File: config.mk
export PLATFORM = asap7
export DESIGN_NAME = hazard_scoreboard_unit
export DESIGN_NICKNAME = d
export VERILOG_FILES = /design/src/rtl/hazard_pkg.sv /design/src/rtl/hazard_scoreboard_unit_wb_slot_ring.sv /design/src/rtl/hazard_scoreboard_unit.sv
export SDC_FILE = /design/constraint.sdc
export NUM_CORES = 1
export LEC_CHECK = 0
export BUFFER_PORTS_ARGS = -buffer_cell BUFx2_ASAP7_75t_R
export CAP_MARGIN = 0
export CORE_MARGIN = 0.75
export CORE_UTILIZATION = 40
export CORNER = TC
export DETAILED_ROUTE_END_ITERATION = 8
export PLACE_DENSITY = 0.69
export SETUP_SLACK_MARGIN = 10.0
export SYNTH_ARGS = -nofsm -noshare
export SYNTH_HDL_FRONTEND = slang
export SYNTH_HIERARCHICAL = 1
export SYNTH_MINIMUM_KEEP_SIZE = 0
export SYNTH_SLANG_ARGS = --single-unit
File: constraint.sdc
# times in ps, capacitances in fF
create_clock -name clk -period 1190 [get_ports clk]
set_input_delay 119 -clock clk [delete_from_list [all_inputs] [get_ports clk]]
set_output_delay 119 -clock clk [all_outputs]
set_load 2 [all_outputs]
File: src/rtl/hazard_pkg.sv
// Shared types and latency helpers for the scoreboard hazard detector.
package hazard_pkg;

    typedef enum logic [1:0] {
        UNIT_ALU  = 2'd0,
        UNIT_LOAD = 2'd1,
        UNIT_MUL  = 2'd2,
        UNIT_RSVD = 2'd3
    } unit_e;

    localparam int ALU_LAT      = 1;
    localparam int LOAD_LAT_DEF = 2;
    localparam int MUL_LAT_DEF  = 4;

    // Reserved unit code behaves like the ALU.
    function automatic int unit_lat(unit_e unit, int load_lat, int mul_lat);
        case (unit)
            UNIT_LOAD: unit_lat = load_lat;
            UNIT_MUL:  unit_lat = mul_lat;
            default:   unit_lat = ALU_LAT;
        endcase
    endfunction

    function automatic int max3(int a, int b, int c);
        int m;
        m = (a > b) ? a : b;
        max3 = (m > c) ? m : c;
    endfunction

endpackage

File: src/rtl/hazard_scoreboard_unit_wb_slot_ring.sv
// Write-back slot reservation ring: bit k means a result writes back k cycles from now.
module wb_slot_ring
    import hazard_pkg::*;
#(
    parameter int DEPTH = 4,
    parameter int IDX_W = $clog2(DEPTH + 1)
) (
    input  logic             clk,
    input  logic             rst,
    input  logic             reserve_en,
    input  logic [IDX_W-1:0] reserve_idx,
    input  logic [IDX_W-1:0] query_idx,
    output logic             conflict
);

    logic [DEPTH:0] slots;
    logic [DEPTH:0] slots_next;

    // Advance every reservation one slot closer and add the newly issued one on top.
    always_comb begin
        slots_next = slots >> 1;
        if (reserve_en) begin
            slots_next[reserve_idx] = 1'b1;
        end
    end

    // Reservation register; reset forgets every in-flight write-back.
    always_ff @(posedge clk or posedge rst) begin
        if (rst) begin
            slots <= '0;
        end else begin
            slots <= slots_next;
        end
    end

    assign conflict = slots[query_idx];

endmodule

File: src/rtl/hazard_scoreboard_unit.sv
// Scoreboard hazard detector in ID: RAW, write-back port and WAW interlocks.
module hazard_scoreboard_unit
    import hazard_pkg::*;
#(
    parameter int REG_ADDR_W = 5,
    parameter int LOAD_LAT   = LOAD_LAT_DEF,
    parameter int MUL_LAT    = MUL_LAT_DEF,
    parameter int CNT_W      = 32
) (
    input  logic                  clk,
    input  logic                  rst,
    input  logic                  id_valid,
    input  logic                  id_flush,
    input  logic [REG_ADDR_W-1:0] id_rs1,
    input  logic [REG_ADDR_W-1:0] id_rs2,
    input  logic                  id_rs1_used,
    input  logic                  id_rs2_used,
    input  logic [REG_ADDR_W-1:0] id_rd,
    input  logic                  id_reg_write,
    input  logic [1:0]            id_unit,
    output logic                  PCWrite,
    output logic                  IDWrite,
    output logic                  Stall,
    output logic [CNT_W-1:0]      stall_cycles
);

    localparam int NREGS  = 2 ** REG_ADDR_W;
    localparam int MAXL   = max3(ALU_LAT, LOAD_LAT, MUL_LAT);
    localparam int BUSY_W = $clog2(MAXL) + 1;
    localparam int IDX_W  = $clog2(MAXL + 1);

    logic [BUSY_W-1:0] busy_cnt [NREGS];

    int                lat;
    logic [BUSY_W-1:0] lat_m1;
    logic [IDX_W-1:0]  lat_idx;
    logic [IDX_W-1:0]  resv_idx;
    logic              live;
    logic              wr;
    logic              raw_hz;
    logic              struct_hz;
    logic              waw_hz;
    logic              hz;
    logic              issue;

    // Latency of the unit the ID instruction will use, in the widths each consumer needs.
    always_comb begin
        lat      = unit_lat(unit_e'(id_unit), LOAD_LAT, MUL_LAT);
        lat_m1   = BUSY_W'(lat - 1);
        lat_idx  = IDX_W'(lat);
        resv_idx = IDX_W'(lat - 1);
    end

    // Hazard decision; a flushed instruction never stalls and never updates state.
    always_comb begin
        live   = id_valid & ~id_flush;
        wr     = live & id_reg_write & (id_rd != '0);
        raw_hz = live & ((id_rs1_used & (id_rs1 != '0) & (busy_cnt[id_rs1] != '0)) |
                         (id_rs2_used & (id_rs2 != '0) & (busy_cnt[id_rs2] != '0)));
        waw_hz = wr & (busy_cnt[id_rd] > lat_m1);
        hz     = raw_hz | (wr & struct_hz) | waw_hz;
        issue  = live & ~hz;
    end

    assign Stall   = hz;
    assign PCWrite = ~hz;
    assign IDWrite = ~hz;

    wb_slot_ring #(
        .DEPTH (MAXL),
        .IDX_W (IDX_W)
    ) u_ring (
        .clk         (clk),
        .rst         (rst),
        .reserve_en  (issue & wr),
        .reserve_idx (resv_idx),
        .query_idx   (lat_idx),
        .conflict    (struct_hz)
    );

    // Per-register countdowns; a fresh issue overrides the decrement of its rd.
    always_ff @(posedge clk or posedge rst) begin
        if (rst) begin
            for (int r = 0; r < NREGS; r++) begin
                busy_cnt[r] <= '0;
            end
        end else begin
            for (int r = 1; r < NREGS; r++) begin
                if (busy_cnt[r] != '0) begin
                    busy_cnt[r] <= busy_cnt[r] - 1'b1;
                end
            end
            if (issue && wr) begin
                busy_cnt[id_rd] <= lat_m1;
            end
        end
    end

    // Saturating count of cycles spent stalled.
    always_ff @(posedge clk or posedge rst) begin
        if (rst) begin
            stall_cycles <= '0;
        end else if (hz && (stall_cycles != '1)) begin
            stall_cycles <= stall_cycles + CNT_W'(1);
        end
    end

endmodule
# Word-level counts from Yosys, hierarchy flattened
# Index checks and enable logic that the tools add are counted.
[word_totals]
word_cells = 189
mem_count = 0
rom_bits = 0
register_bits = 133
latchBits = 0
mem_bits_rw = 0
[op_classes]
mux = 50
n_shift = 0
div = 0
n_bitwise = 21
multipliers = 0
add_sub_neg = 33
n_lt_le_gt_ge = 8
eq_ne = 3
reduce_logical = 40
[ops]
columns = ["operator", "count"]
rows = [
  ["two-way mux 3 bit", 38],
  ["nonzero test 3 bit", 33],
  ["bitwise mux 96 bit", 1],
  ["two-way mux 93 bit", 1],
  ["subtractor 3 x 1 -> 3 bit, second input constant", 31],
  ["binary-select mux 3 bit (select 5 bit)", 3],
  ["adder 32 x 1 -> 32 bit, second input constant", 1],
  ["inequality test 32 bit, second input constant", 1],
  [">= comparator 6 bit, second input constant", 3],
  ["NOT 5 -> 6 bit", 3],
  ["demux 3 bit (select 5 bit)", 1],
  ["nonzero test 5 bit", 3],
  ["AND 1 bit", 12],
  ["< comparator 3 x 4 -> 1 bit, second input constant", 2],
  ["< comparator 6 x 1 -> 1 bit, second input constant", 1],
  ["case mux 3 bit (2 select lines)", 1],
  ["two-way mux 5 bit", 1],
  ["bitwise OR 4 x 5 -> 5 bit", 1],
  ["logical AND 1 bit", 4],
  ["binary-select mux 1 bit (select 3 bit)", 1],
  ["demux 1 bit (select 3 bit)", 1],
  [">= comparator 3 x 1 -> 1 bit, second input constant", 1],
  ["greater-than comparator 3 bit", 1],
  ["bitwise OR 1 bit", 3],
  ["other kinds (5)", 7],
]

# Longest topological paths before layout
# Gate-level depths: netlist (run 1).
[logic_depth]
word_depth = 14
depth_mapped = 18
depth_no_buf = 15

# Modules after synthesis
# The synthesis (run 1) kept the hierarchy.
[modules_own_cells]
columns = ["module", "n_inst", "area_each_um2", "seq_area_each_um2", "cells_each"]
rows = [
  ["hazard_scoreboard_unit", 1, 128.610, 47.385, 1007],
  ["wb_slot_ring", 1, 4.112, 1.895, 31],
]

# Worst setup path after synthesis (run 1)
# Ideal clock, no wire load.
[synth_timing]
path_kind = "input-to-output"
startpoint = "input port id_unit[0]"
endpoint = "output port PCWrite"
cell_stages = 15
path_buffers = 3
t_arrival_ps = 604.7
required_time_ps = 1071.0
slack_ps = 466.3
cell_sequence = "INVx1 NAND2x1 INVx1 NOR2x1 BUFx2 NOR2x1 OA211x2 AO211x2 OR5x1 OR4x1 AO221x1 AO21x1 BUFx2 NAND2x1 BUFx2"
[synth_lines]
columns = ["item", "line", "rtl"]
rows = [
  ["start: declaration", "hazard_scoreboard_unit.sv:20", "input logic [1:0] id_unit,"],
  ["end: declaration", "hazard_scoreboard_unit.sv:21", "output logic PCWrite,"],
]

# Worst setup path in the final report (run 1)
[layout_timing]
startpoint = "input port id_rd[1]"
endpoint = "output port Stall"
[layout_between]
elab_chain_len = 7
[layout_lines]
columns = ["item", "line", "rtl"]
rows = [
  ["start: declaration", "hazard_scoreboard_unit.sv:18", "input logic [REG_ADDR_W-1:0] id_rd,"],
  ["NOT 5 -> 6 bit (not written as such)", "hazard_scoreboard_unit.sv:60", "waw_hz = wr & (busy_cnt[id_rd] > lat_m1);"],
  ["binary-select mux 3 bit (select 5 bit)", "hazard_scoreboard_unit.sv:60", ""],
  ["two-way mux 3 bit (not written as such) (2 in series)", "hazard_scoreboard_unit.sv:60", ""],
  ["greater-than comparator 3 bit", "hazard_scoreboard_unit.sv:60", ""],
  ["AND 1 bit", "hazard_scoreboard_unit.sv:60", ""],
  ["bitwise OR 1 bit (*)", "hazard_scoreboard_unit.sv:61", "hz = raw_hz | (wr & struct_hz) | waw_hz;"],
  ["end: declaration", "hazard_scoreboard_unit.sv:23", "output logic Stall,"],
]
# Every way passes the cells marked *; elsewhere a longest branch is shown, timed or not. The select of a mux whose other input is x is not followed.

==> results.cfg, run 1 <==
[run_status]
status = finished clean

[clock_tree]
cts_hold_buffers = 0
cts_setup_buffers = 0
clk_pin_slew_ps = 15
cts_made_buffers = 17
clockBufferDepth = 2
clk_latency_ps = 87
cts.sink_count = 130
ctsResizeCount = 0
cts.htree.levels = 4
cts_tree = built
clock_tree.root_cell = BUFx4

[cells_and_area]
multi_input_area_um2 = 71.89
area_delta_synth_final_pct = 11.26
nets = 1221
nFillCells = 1646
layout-drive-gt1-share_pct = 23.16
antennaDiodeCount = 0
register_area_um2 = 49.28

[floorplanning]
die_w_um = 19.72
fp-row-count = 67
floorplan.initialDensity_pct = 40.32
coreArea_um2 = 329.2
ios = 59
dieHeight_um = 19.72
die_area_um2 = 388.7

[yosys]
yosysMostFrequentCell = INVx1
avgSynthCellArea_um2 = 0.1279
yosysWarningCount = 33
synth_cell_types = 37
ys_seq_area_share_pct = 37.13
yosys_most_used_dff = DFFASRHQNx1
syn-instance-count = 1038
synth_top_area_cell = DFFASRHQNx1
synthTopCellsByCount = INVx1 (144), DFFASRHQNx1 (130), AO21x1 (82)
synth_area_um2 = 132.7
synth_adder_area_share_pct = 0
synth_area_leaders = DFFASRHQNx1 (37%), AOI21x1 (5.9%), AO21x1 (5.4%), AND3x1 (5.1%), INVx1 (4.7%)
synthSimpleGateAreaFrac_pct = 25.54
ys_seq_elements = 130
yosys.area_share.xor_xnor_pct = 1.933
synth_comb_area_leader = compound AO/OA/AOI/OAI gates
synth_top_area_share_pct = 37.13
ys_async_sr_fraction_pct = 100.0
synth_compound_area_share_pct = 26.69

[global_routing]
grt_max_degree = 67
grt.m3_usage_pct = 20.47
grt_pass1_wl_um = 4826
grt.total_usage_pct = 9.867
grt-ovfl-total = 0
grt_pass1_vias = 9077
grt_use_m2_pct = 23.24
busiest_layer = M2
use_m4_pct = 2.902

[routing]
initialDrtViolationCount = 271
vias = 10450
ant_nets = 0
dr_wl_m4_um = 383
drtPass1Iterations = 4
wl_m2_um = 1105
wl_m3_um = 1610
wl_per_cell_um = 2.337
vias_per_cell = 7.779
wirelength_um = 3139
drc = 0

[sta]
slew_headroom_pct = 29.97
finalSetupTns_ps = 0
worst_pin_slew_ps = 224.1
finalMaxSlewViolations = 0
min_period_over_period_pct = 65.92
min_period_ps = 784.5
clock_skew_ps = 6.661
worst_slack_ps = 405.5
grt_setup_unrepaired = no
max_freq_mhz = 1275
hold_viol = 0
setup_viol = 0

[worst_setup_path]
cp_max_fo = 49
critPathCaptureType = primary output
start_kind = input port
cp.arrival_ps = 665
critPathKind = in -> out
critPathRequiredTime_ps = 1071

[power]
p_leak_nw = 117.2
ir_worst_vdd_uv = 929.8
p_per_area_nw_per_um2 = 1846

[place]
dpl.hpwl_um = 2244
io_buffers = 58
place.gp.congestion = 0.5984
dp_worst_setup_slack_ps = 353.8

[flow_run]
drv_cap = 0

[min_path]
hold_path.class = in -> async
[metrics by stage]
step | std cells | util, % | hold slack, ps | total power [mW] | instance area (µm²)
2_1_floorplan | 1170 | - | 53.01 | 0.1273 | 138.5
3_3_place_gp | 1312 | 43.26 | 55.83 | 0.1362 | 142.4
3_5_place_dp | 1312 | 43.26 | 55.59 | 0.1365 | 142.4
4_1_cts | 1343 | 44.86 | 41.28 | 0.2729 | 147.7
5_1_grt | 1343 | 44.86 | 38.32 | 0.2805 | 147.7
6_report | 1343 | 44.86 | 41.95 | 0.2725 | 147.7
[power breakdown]
group	switching (mW)	internal, mW
Combinational	0.0334	0.0167
Sequential	0.00281	0.0820
Clock	0.0514	0.0862
[final timing paths]
check / slack, ps / depth (start not counted) / endpoint / start
setup / recovery: 406 / 13 / Stall / id_rd[1]
hold / removal: 42 / 2 / u_ring/slots[1] / rst
setup reg to reg: 571 / 11 / busy_cnt[27] / busy_cnt[71]
hold reg to reg: 55 / 1 / u_ring/slots[2] / u_ring/slots[3]
max in group asynchronous: 923 / 3 / stall_cycles[24] / rst
min in group clk: 55 / 1 / u_ring/slots[2] / u_ring/slots[3]
[state kept, by name, summed over array words and instances (netlist names)]
| signal | flops |
|---|---|
| u_ring/slots | 5 |
| busy_cnt | 93 |
| stall_cycles | 32 |
[layer usage]
| layer | vias up | part of all wire [%] |
|---|---|---|
| M1 | 3807 | - |
| M6 | 0 | 0 |
| M7 | - | 0 |
| M5 | 2 | 1.2 |
| M4 | 66 | 12 |
| M3 | 731 | 51 |
| M2 | 5841 | 35 |
[logic make-up (layout without fill, tap and decap cells)]
group	Yosys count	after routing
AO/OA/AOI/OAI	312	312
XOR/XNOR	16	16
buffers and inverters	205	244
flip-flops	130	130
other	3	135
AND/OR/NAND/NOR	372	372
[placed cells by master (no fill, tap or decap), types with 39 or more instances in the layout]
master	instances
OA21x2	55
AO21x1	82
AND2x2	59
AOI21x1	67
TIEHIx1	130
NOR2x1	55
BUFx2	61
NAND2x1	64
OR3x1	39
INVx1	143
AND3x1	78
DFFASRHQNx1	130
[worst max-delay path: stages]
cell and delay [ps]:
BUFx3 50, BUFx3 90, NOR2x1 26, AO21x1 26, AO33x2 39, OR5x1 49, OR4x1 38, AO221x1 35
AO21x1 25, BUFx3 39, NAND2x1 42, INVx1 12, BUFx2 23
[area by class of cell]
type / instances / area share [%]
multi-input cells: 700 / 48.69
flip-flops and latches: 130 / 33.37
inverters: 148 / 4.443
tie cells: 135 / 3.999
clock buffers: 29 / 3.466
repair buffers: 65 / 3.288
well taps: 134 / 2.646
clock inverters: 2 / 0.09874
Power figures use the tool's default switching activity.
==> run 2: changes to the inputs <==
==> constraint.sdc (replaced) <==
# times in ps, capacitances in fF
create_clock -name clk -period 810 [get_ports clk]
set_input_delay 81 -clock clk [delete_from_list [all_inputs] [get_ports clk]]
set_output_delay 81 -clock clk [all_outputs]
set_load 2 [all_outputs]
==> run 2 against run 1 <==
Critical path depth is 1 lower. Clock skew decreased by 0.43 ps. Clock power up 46%. First-iteration DRC count rose by 43%.
==> results.cfg, run 2 (synthesis gave the netlist of run 1 again) <==
[run_status]
status = finished clean

[worst_setup_path]
start_kind = input port
critPathRequiredTime_ps = 871
cp.arrival_ps = 660
critPathLaunch = id_rd[0]
critPathKind = in -> reg
reg2reg_slack_ps = 246
cp_max_fo = 42
critPathCaptureType = flop
timing.rr.start = busy_cnt[71]
r2r_cells = 11
r2r-end = busy_cnt[76]

[routing]
highest_layer = M6
drc = 0
wl_per_cell_um = 2.303
wl_m2_um = 1110
wirelength_um = 3100
vias = 10480
initialDrtViolationCount = 388
vias_per_cell = 7.788
dr_wl_m4_um = 340
wl_m3_um = 1576
drtPass1Iterations = 4
ant_nets = 0

[place]
dpl.hpwl_um = 2239
io_buffers = 58
dp_worst_setup_slack_ps = 142.7
place.gp.congestion = 0.5905
postPlaceCellArea_um2 = 142.8

[power]
power_frac_seq_pct = 31.0
ir_worst_vdd_uv = 1195
power.internal_mw = 0.2627
switching_share_pct = 34.44
clockPowerShare_pct = 50.5
p_leak_nw = 118.0
p_comb_share_pct = 18.5
p_per_area_nw_per_um2 = 2708
net-switching-power_mw = 0.1381

[clock_tree]
cts.sink_count = 130
clk_latency_ps = 87
clockBufferDepth = 2
cts_setup_buffers = 0
clk_pin_slew_ps = 16
cts_tree = built
cts.htree.levels = 4
cts_made_buffers = 17
cts_hold_buffers = 0
clock_tree.root_cell = BUFx4
ctsResizeCount = 0

[global_routing]
grt.total_usage_pct = 9.710
grt-ovfl-total = 0
grt_pass1_vias = 9184
grt_max_degree = 91
grt_pass1_wl_um = 4797

[cells_and_area]
fin_area_um2 = 148.0
nets = 1223
area_delta_synth_final_pct = 11.51
final_common_cell = INVx1
layout_common_cells = INVx1 (143), DFFASRHQNx1 (130), TIEHIx1 (130)
largestRegisters = busy_cnt (93), stall_cycles (32), u_ring/slots (5)
layout-drive-gt1-share_pct = 23.35
largest_reg_flops = 93
final_core_util_pct = 44.96
max_flop_register = busy_cnt
antennaDiodeCount = 0

[sta]
hold_viol = 0
worst_slack_ps = 211.5
slew_headroom_pct = 21.11
min_period_over_period_pct = 73.89
clock_skew_ps = 6.234
worst_pin_slew_ps = 252.5
setup_viol = 0
timing.hold.ws_ps = 2.927
min_period_ps = 598.5
finalSetupTns_ps = 0
finalMaxSlewViolations = 0
grt_setup_unrepaired = no
max_freq_mhz = 1671

[floorplanning]
dieHeight_um = 19.72
ios = 59
floorplan.initialDensity_pct = 40.32
fp-row-count = 67
die_w_um = 19.72
coreArea_um2 = 329.2
die_area_um2 = 388.7

[flow_run]
drv_cap = 0

[min_path]
hold_path.class = in -> async
-- run 2: cell types whose count changed in the layout (fill, tap and decap cells not counted) --
cell | previous run | this run
INVx4 | 0 | 3
BUFx3 | 8 | 7
INVx6 | 0 | 2
BUFx10 | 18 | 20
BUFx6f | 0 | 3
INVx3 | 3 | 4
BUFx2 | 61 | 58
BUFx8 | 6 | 1
INVx5 | 0 | 1
-- run 2: power by group through the flow --
stage	sequential [mW]	clock, mW	combinational (mW)
after global placement	0.127	0	0.0732
after global routing	0.125	0.210	0.0779
after floorplan	0.127	0	0.0601
after detailed placement	0.127	0	0.0736
final	0.124	0.202	0.0741
after CTS	0.124	0.204	0.0738
-- run 2: stage by stage --
step                      instances  total power, mW
final                          1346           0.4008
after global routing           1346           0.4125
after CTS                      1346           0.4023
after detailed placement       1314           0.2009
after global placement         1314           0.2004
after floorplan                1170           0.1870
-- run 2: final cells by class --
cell class | count | area [µm²]
fill | 1649 | 181.2
multi-input combinational | 700 | 71.89
sequential | 130 | 49.28
inverter | 148 | 6.561
tie | 135 | 5.905
timing repair buffer | 67 | 5.205
clock buffer | 23 | 4.432
tap | 134 | 3.907
clock inverter | 9 | 0.8165
-- run 2: how the worst max path moves through the flow --
stage              endpoint  slack (ps)  cells past startpoint
2_1_floorplan       PCWrite         162                     15
3_5_place_dp   busy_cnt[76]         143                     16
5_1_grt        busy_cnt[76]         200                     16
3_3_place_gp   busy_cnt[76]         150                     16
4_1_cts        busy_cnt[76]         224                     16
6_report       busy_cnt[76]         211                     12
-- run 2: worst max-delay path, cell delays in order --
cell	delay (ps)
BUFx2	54
INVx2	56
OA211x2	59
OA21x2	25
OR5x1	43
OR4x1	39
AO221x1	35
OR3x1	61
INVx2	62
BUFx6f	44
AO221x1	43
OA21x2	22
-- run 2: routing by layer --
metal	GRT usage [%]	up-vias
M1	-	3812
M2	22.75	5895
M3	20.19	706
M4	2.298	68
M5	1.995	2
M6	0	0
M7	0	-
==> run 3: changes to the inputs <==
--- a/config.mk
+++ b/config.mk
@@ -5,6 +5,7 @@
 export SDC_FILE = /design/constraint.sdc
 export NUM_CORES = 1
 export LEC_CHECK = 0
+export ABC_AREA = 1
 export BUFFER_PORTS_ARGS = -buffer_cell BUFx2_ASAP7_75t_R
 export CAP_MARGIN = 0
 export CORE_MARGIN = 0.75
==> constraint.sdc (replaced) <==
# times in ps, capacitances in fF
create_clock -name clk -period 610 [get_ports clk]
set_input_delay 61 -clock clk [delete_from_list [all_inputs] [get_ports clk]]
set_output_delay 61 -clock clk [all_outputs]
set_load 2 [all_outputs]
==> run 3 against run 2 <==
Combinational power up 30%. Count of clock-buffer cells in the layout up 1. Non-clock buffer count up 7. First-iteration DRC count down 47%. Synthesized area up 25%. Clock skew up 0.76 ps. Clock power up 39%. Critical endpoint is now busy_cnt[25].
==> results.cfg, run 3 <==
[yosys]
avgSynthCellArea_um2 = 0.1236
synthSimpleGateAreaFrac_pct = 31.36
synth_top_area_cell = DFFASRHQNx1
yosys_most_used_dff = DFFASRHQNx1
synth_area_leaders = DFFASRHQNx1 (30%), NAND2x1 (13%), OAI21x1 (12%), OA21x2 (6.7%), NOR2x1 (6.4%)
ys_async_sr_fraction_pct = 100.0
synthTopCellsByCount = NAND2x1 (252), INVx1 (173), OAI21x1 (167)
synth_comb_area_leader = simple AND/OR/NAND/NOR gates
yosys.area_share.xor_xnor_pct = 2.792
synth_adder_area_share_pct = 0
ys_seq_elements = 130
synth_compound_area_share_pct = 26.47
yosysMostFrequentCell = NAND2x1
synth_area_um2 = 166.6
synth_cell_types = 36
synth_top_area_share_pct = 29.59
syn-instance-count = 1348
yosysWarningCount = 33
ys_seq_area_share_pct = 29.59

[clock_tree]
clk_latency_ps = 89
cts_tree = built
cts_setup_buffers = 0
ctsResizeCount = 0
cts.sink_count = 130
cts_hold_buffers = 2
clock_tree.root_cell = BUFx4
cts.htree.levels = 4
clk_pin_slew_ps = 15
cts_made_buffers = 17
clockBufferDepth = 2

[cells_and_area]
largest_reg_flops = 93
largestRegisters = busy_cnt (93), stall_cycles (32), u_ring/slots (5)
final_cell_count_no_fill = 1674
final_common_cell = NAND2x1
layout-drive-gt1-share_pct = 20.14
layout_common_cells = NAND2x1 (252), INVx1 (172), OAI21x1 (167)
max_flop_register = busy_cnt
nets = 1535
antennaDiodeCount = 0
area_delta_synth_final_pct = 8.377

[sta]
slew_headroom_pct = 16.31
grt_setup_unrepaired = no
min_period_ps = 542.5
finalMaxSlewViolations = 0
clock_skew_ps = 6.997
max_freq_mhz = 1843
hold_viol = 0
setup_viol = 0
finalSetupTns_ps = 0
min_period_over_period_pct = 88.94
worst_pin_slew_ps = 267.8

[place]
io_buffers = 58
place_inst = 1640
dpl.hpwl_um = 2638
place.gp.congestion = 0.5856

[routing]
vias = 11940
initialDrtViolationCount = 206
drtPass1Iterations = 4
wirelength_um = 3577
wl_per_cell_um = 2.137
drc = 0
ant_nets = 0
vias_per_cell = 7.132

[power]
p_per_area_nw_per_um2 = 2925
power.internal_mw = 0.3395
clockPowerShare_pct = 53.3
p_leak_nw = 149.7
p_comb_share_pct = 18.3
net-switching-power_mw = 0.1884
switching_share_pct = 35.68
ir_worst_vdd_uv = 1399
power_frac_seq_pct = 28.4

[global_routing]
grt_pass1_wl_um = 5649
grt_max_degree = 78
grt-ovfl-total = 0
grt.total_usage_pct = 9.232
grt_pass1_vias = 10890

[worst_setup_path]
crit_path_top_delay_cell = NOR2x2
critPathCaptureType = flop
critPathKind = in -> reg
crit_path_max_incr_delay_ps = 88
reg2reg_slack_ps = 137
r2r_cells = 13
cp_max_fo = 68
cp.arrival_ps = 612
timing.rr.start = busy_cnt[46]
start_kind = input port
critPathRequiredTime_ps = 680
r2r-end = busy_cnt[25]
cp_cell_sequence = BUFx2 > BUFx3 > NOR2x2 > AOI22x1 > AOI21x1 > NOR2x1 > INVx1 > NOR2x1 > AOI21x1 > OAI21x1 > NAND3x2 > BUFx6f > NAND2x1 > OAI21x1

[floorplanning]
coreArea_um2 = 412.3
die_area_um2 = 479.8
dieHeight_um = 21.91
floorplan.initialDensity_pct = 40.40
fp-row-count = 75
die_w_um = 21.91
ios = 59

[flow_run]
drv_cap = 0

[min_path]
hold_path.class = in -> async

[run_status]
status = finished clean
-- run 3: cell types whose count changed in the layout (fill, tap and decap cells not counted), moves of 40 or more --
cell / before / now
NAND2x1: 64 / 252
NAND3x1: 1 / 52
AND3x1: 78 / 38
OA21x2: 55 / 109
OAI21x1: 26 / 167
NOR2x1: 55 / 122
-- run 3: cell families (layout without fill, tap and decap cells) --
kind of cell / Yosys count / count (layout)
other cells: 3 / 133
simple gates: 537 / 537
flops: 130 / 130
buf+inv: 251 / 297
compound gates: 398 / 398
xor+xnor: 29 / 29
-- run 3: how the worst max path moves through the flow --
stage                     from      endpoint  slack, ps  depth (start not counted)
finish                id_rd[0]  busy_cnt[25]         67                         14
global route          id_rd[0]         Stall         67                         12
CTS                   id_rd[0]         Stall         87                         12
detailed placement    id_rd[0]  busy_cnt[42]         41                         14
floorplan           id_unit[0]       PCWrite        140                         17
global placement      id_rd[0]  busy_cnt[42]         50                         14
-- run 3: through the flow --
step                instance area [µm²]  total power, mW  util (%)  setup slack (ps)  hold WS [ps]
floorplan                         172.2           0.2394         -             139.6         50.51
global placement                  174.9           0.2492     42.42             50.02         56.64
detailed placement                174.9           0.2500     42.42             40.96         56.36
CTS                               180.5           0.5308     43.79             86.90         11.63
global route                      180.5           0.5459     43.79             66.97         10.27
finish                            180.5           0.5281     43.79             67.48         16.51
-- run 3: critical path, delay by kind of cell --
kind	cells	cell delay [ps]
AOI/OAI and AO/OA	5	114
buffers and inverters	4	146
and+or+nand+nor	5	192
-- run 3: cell type report --
class	instances	area, µm²
Tap cell	150	4.374
Clock inverter	8	0.7290
Tie cell	133	5.817
Timing Repair Buffer	74	5.832
Inverter	191	8.733
Sequential cell	130	49.28
Clock buffer	24	4.768
Fill cell	2075	231.7
Multi-Input combinational cell	964	101.0
-- run 3: power groups by stage --
stage          combinational (mW)  sequential (mW)  clock [mW]
2_1_floorplan              0.0861            0.153           0
3_3_place_gp               0.0955            0.154           0
3_5_place_dp               0.0963            0.154           0
4_1_cts                    0.0966            0.150       0.284
5_1_grt                     0.101            0.150       0.294
6_report                   0.0966            0.150       0.281
-- run 3: layer usage --
metal | global-route usage, % | vias up | part of all wire (%) | wire, µm
M1 | - | 4548 | - | -
M7 | 0 | - | 0 | 0
M3 | 18.98 | 580 | 51 | 1817
M6 | 0 | 0 | 0 | 0
M5 | 1.307 | 0 | 1.1 | 41
M2 | 21.86 | 6770 | 38 | 1366
M4 | 2.802 | 41 | 9.8 | 351
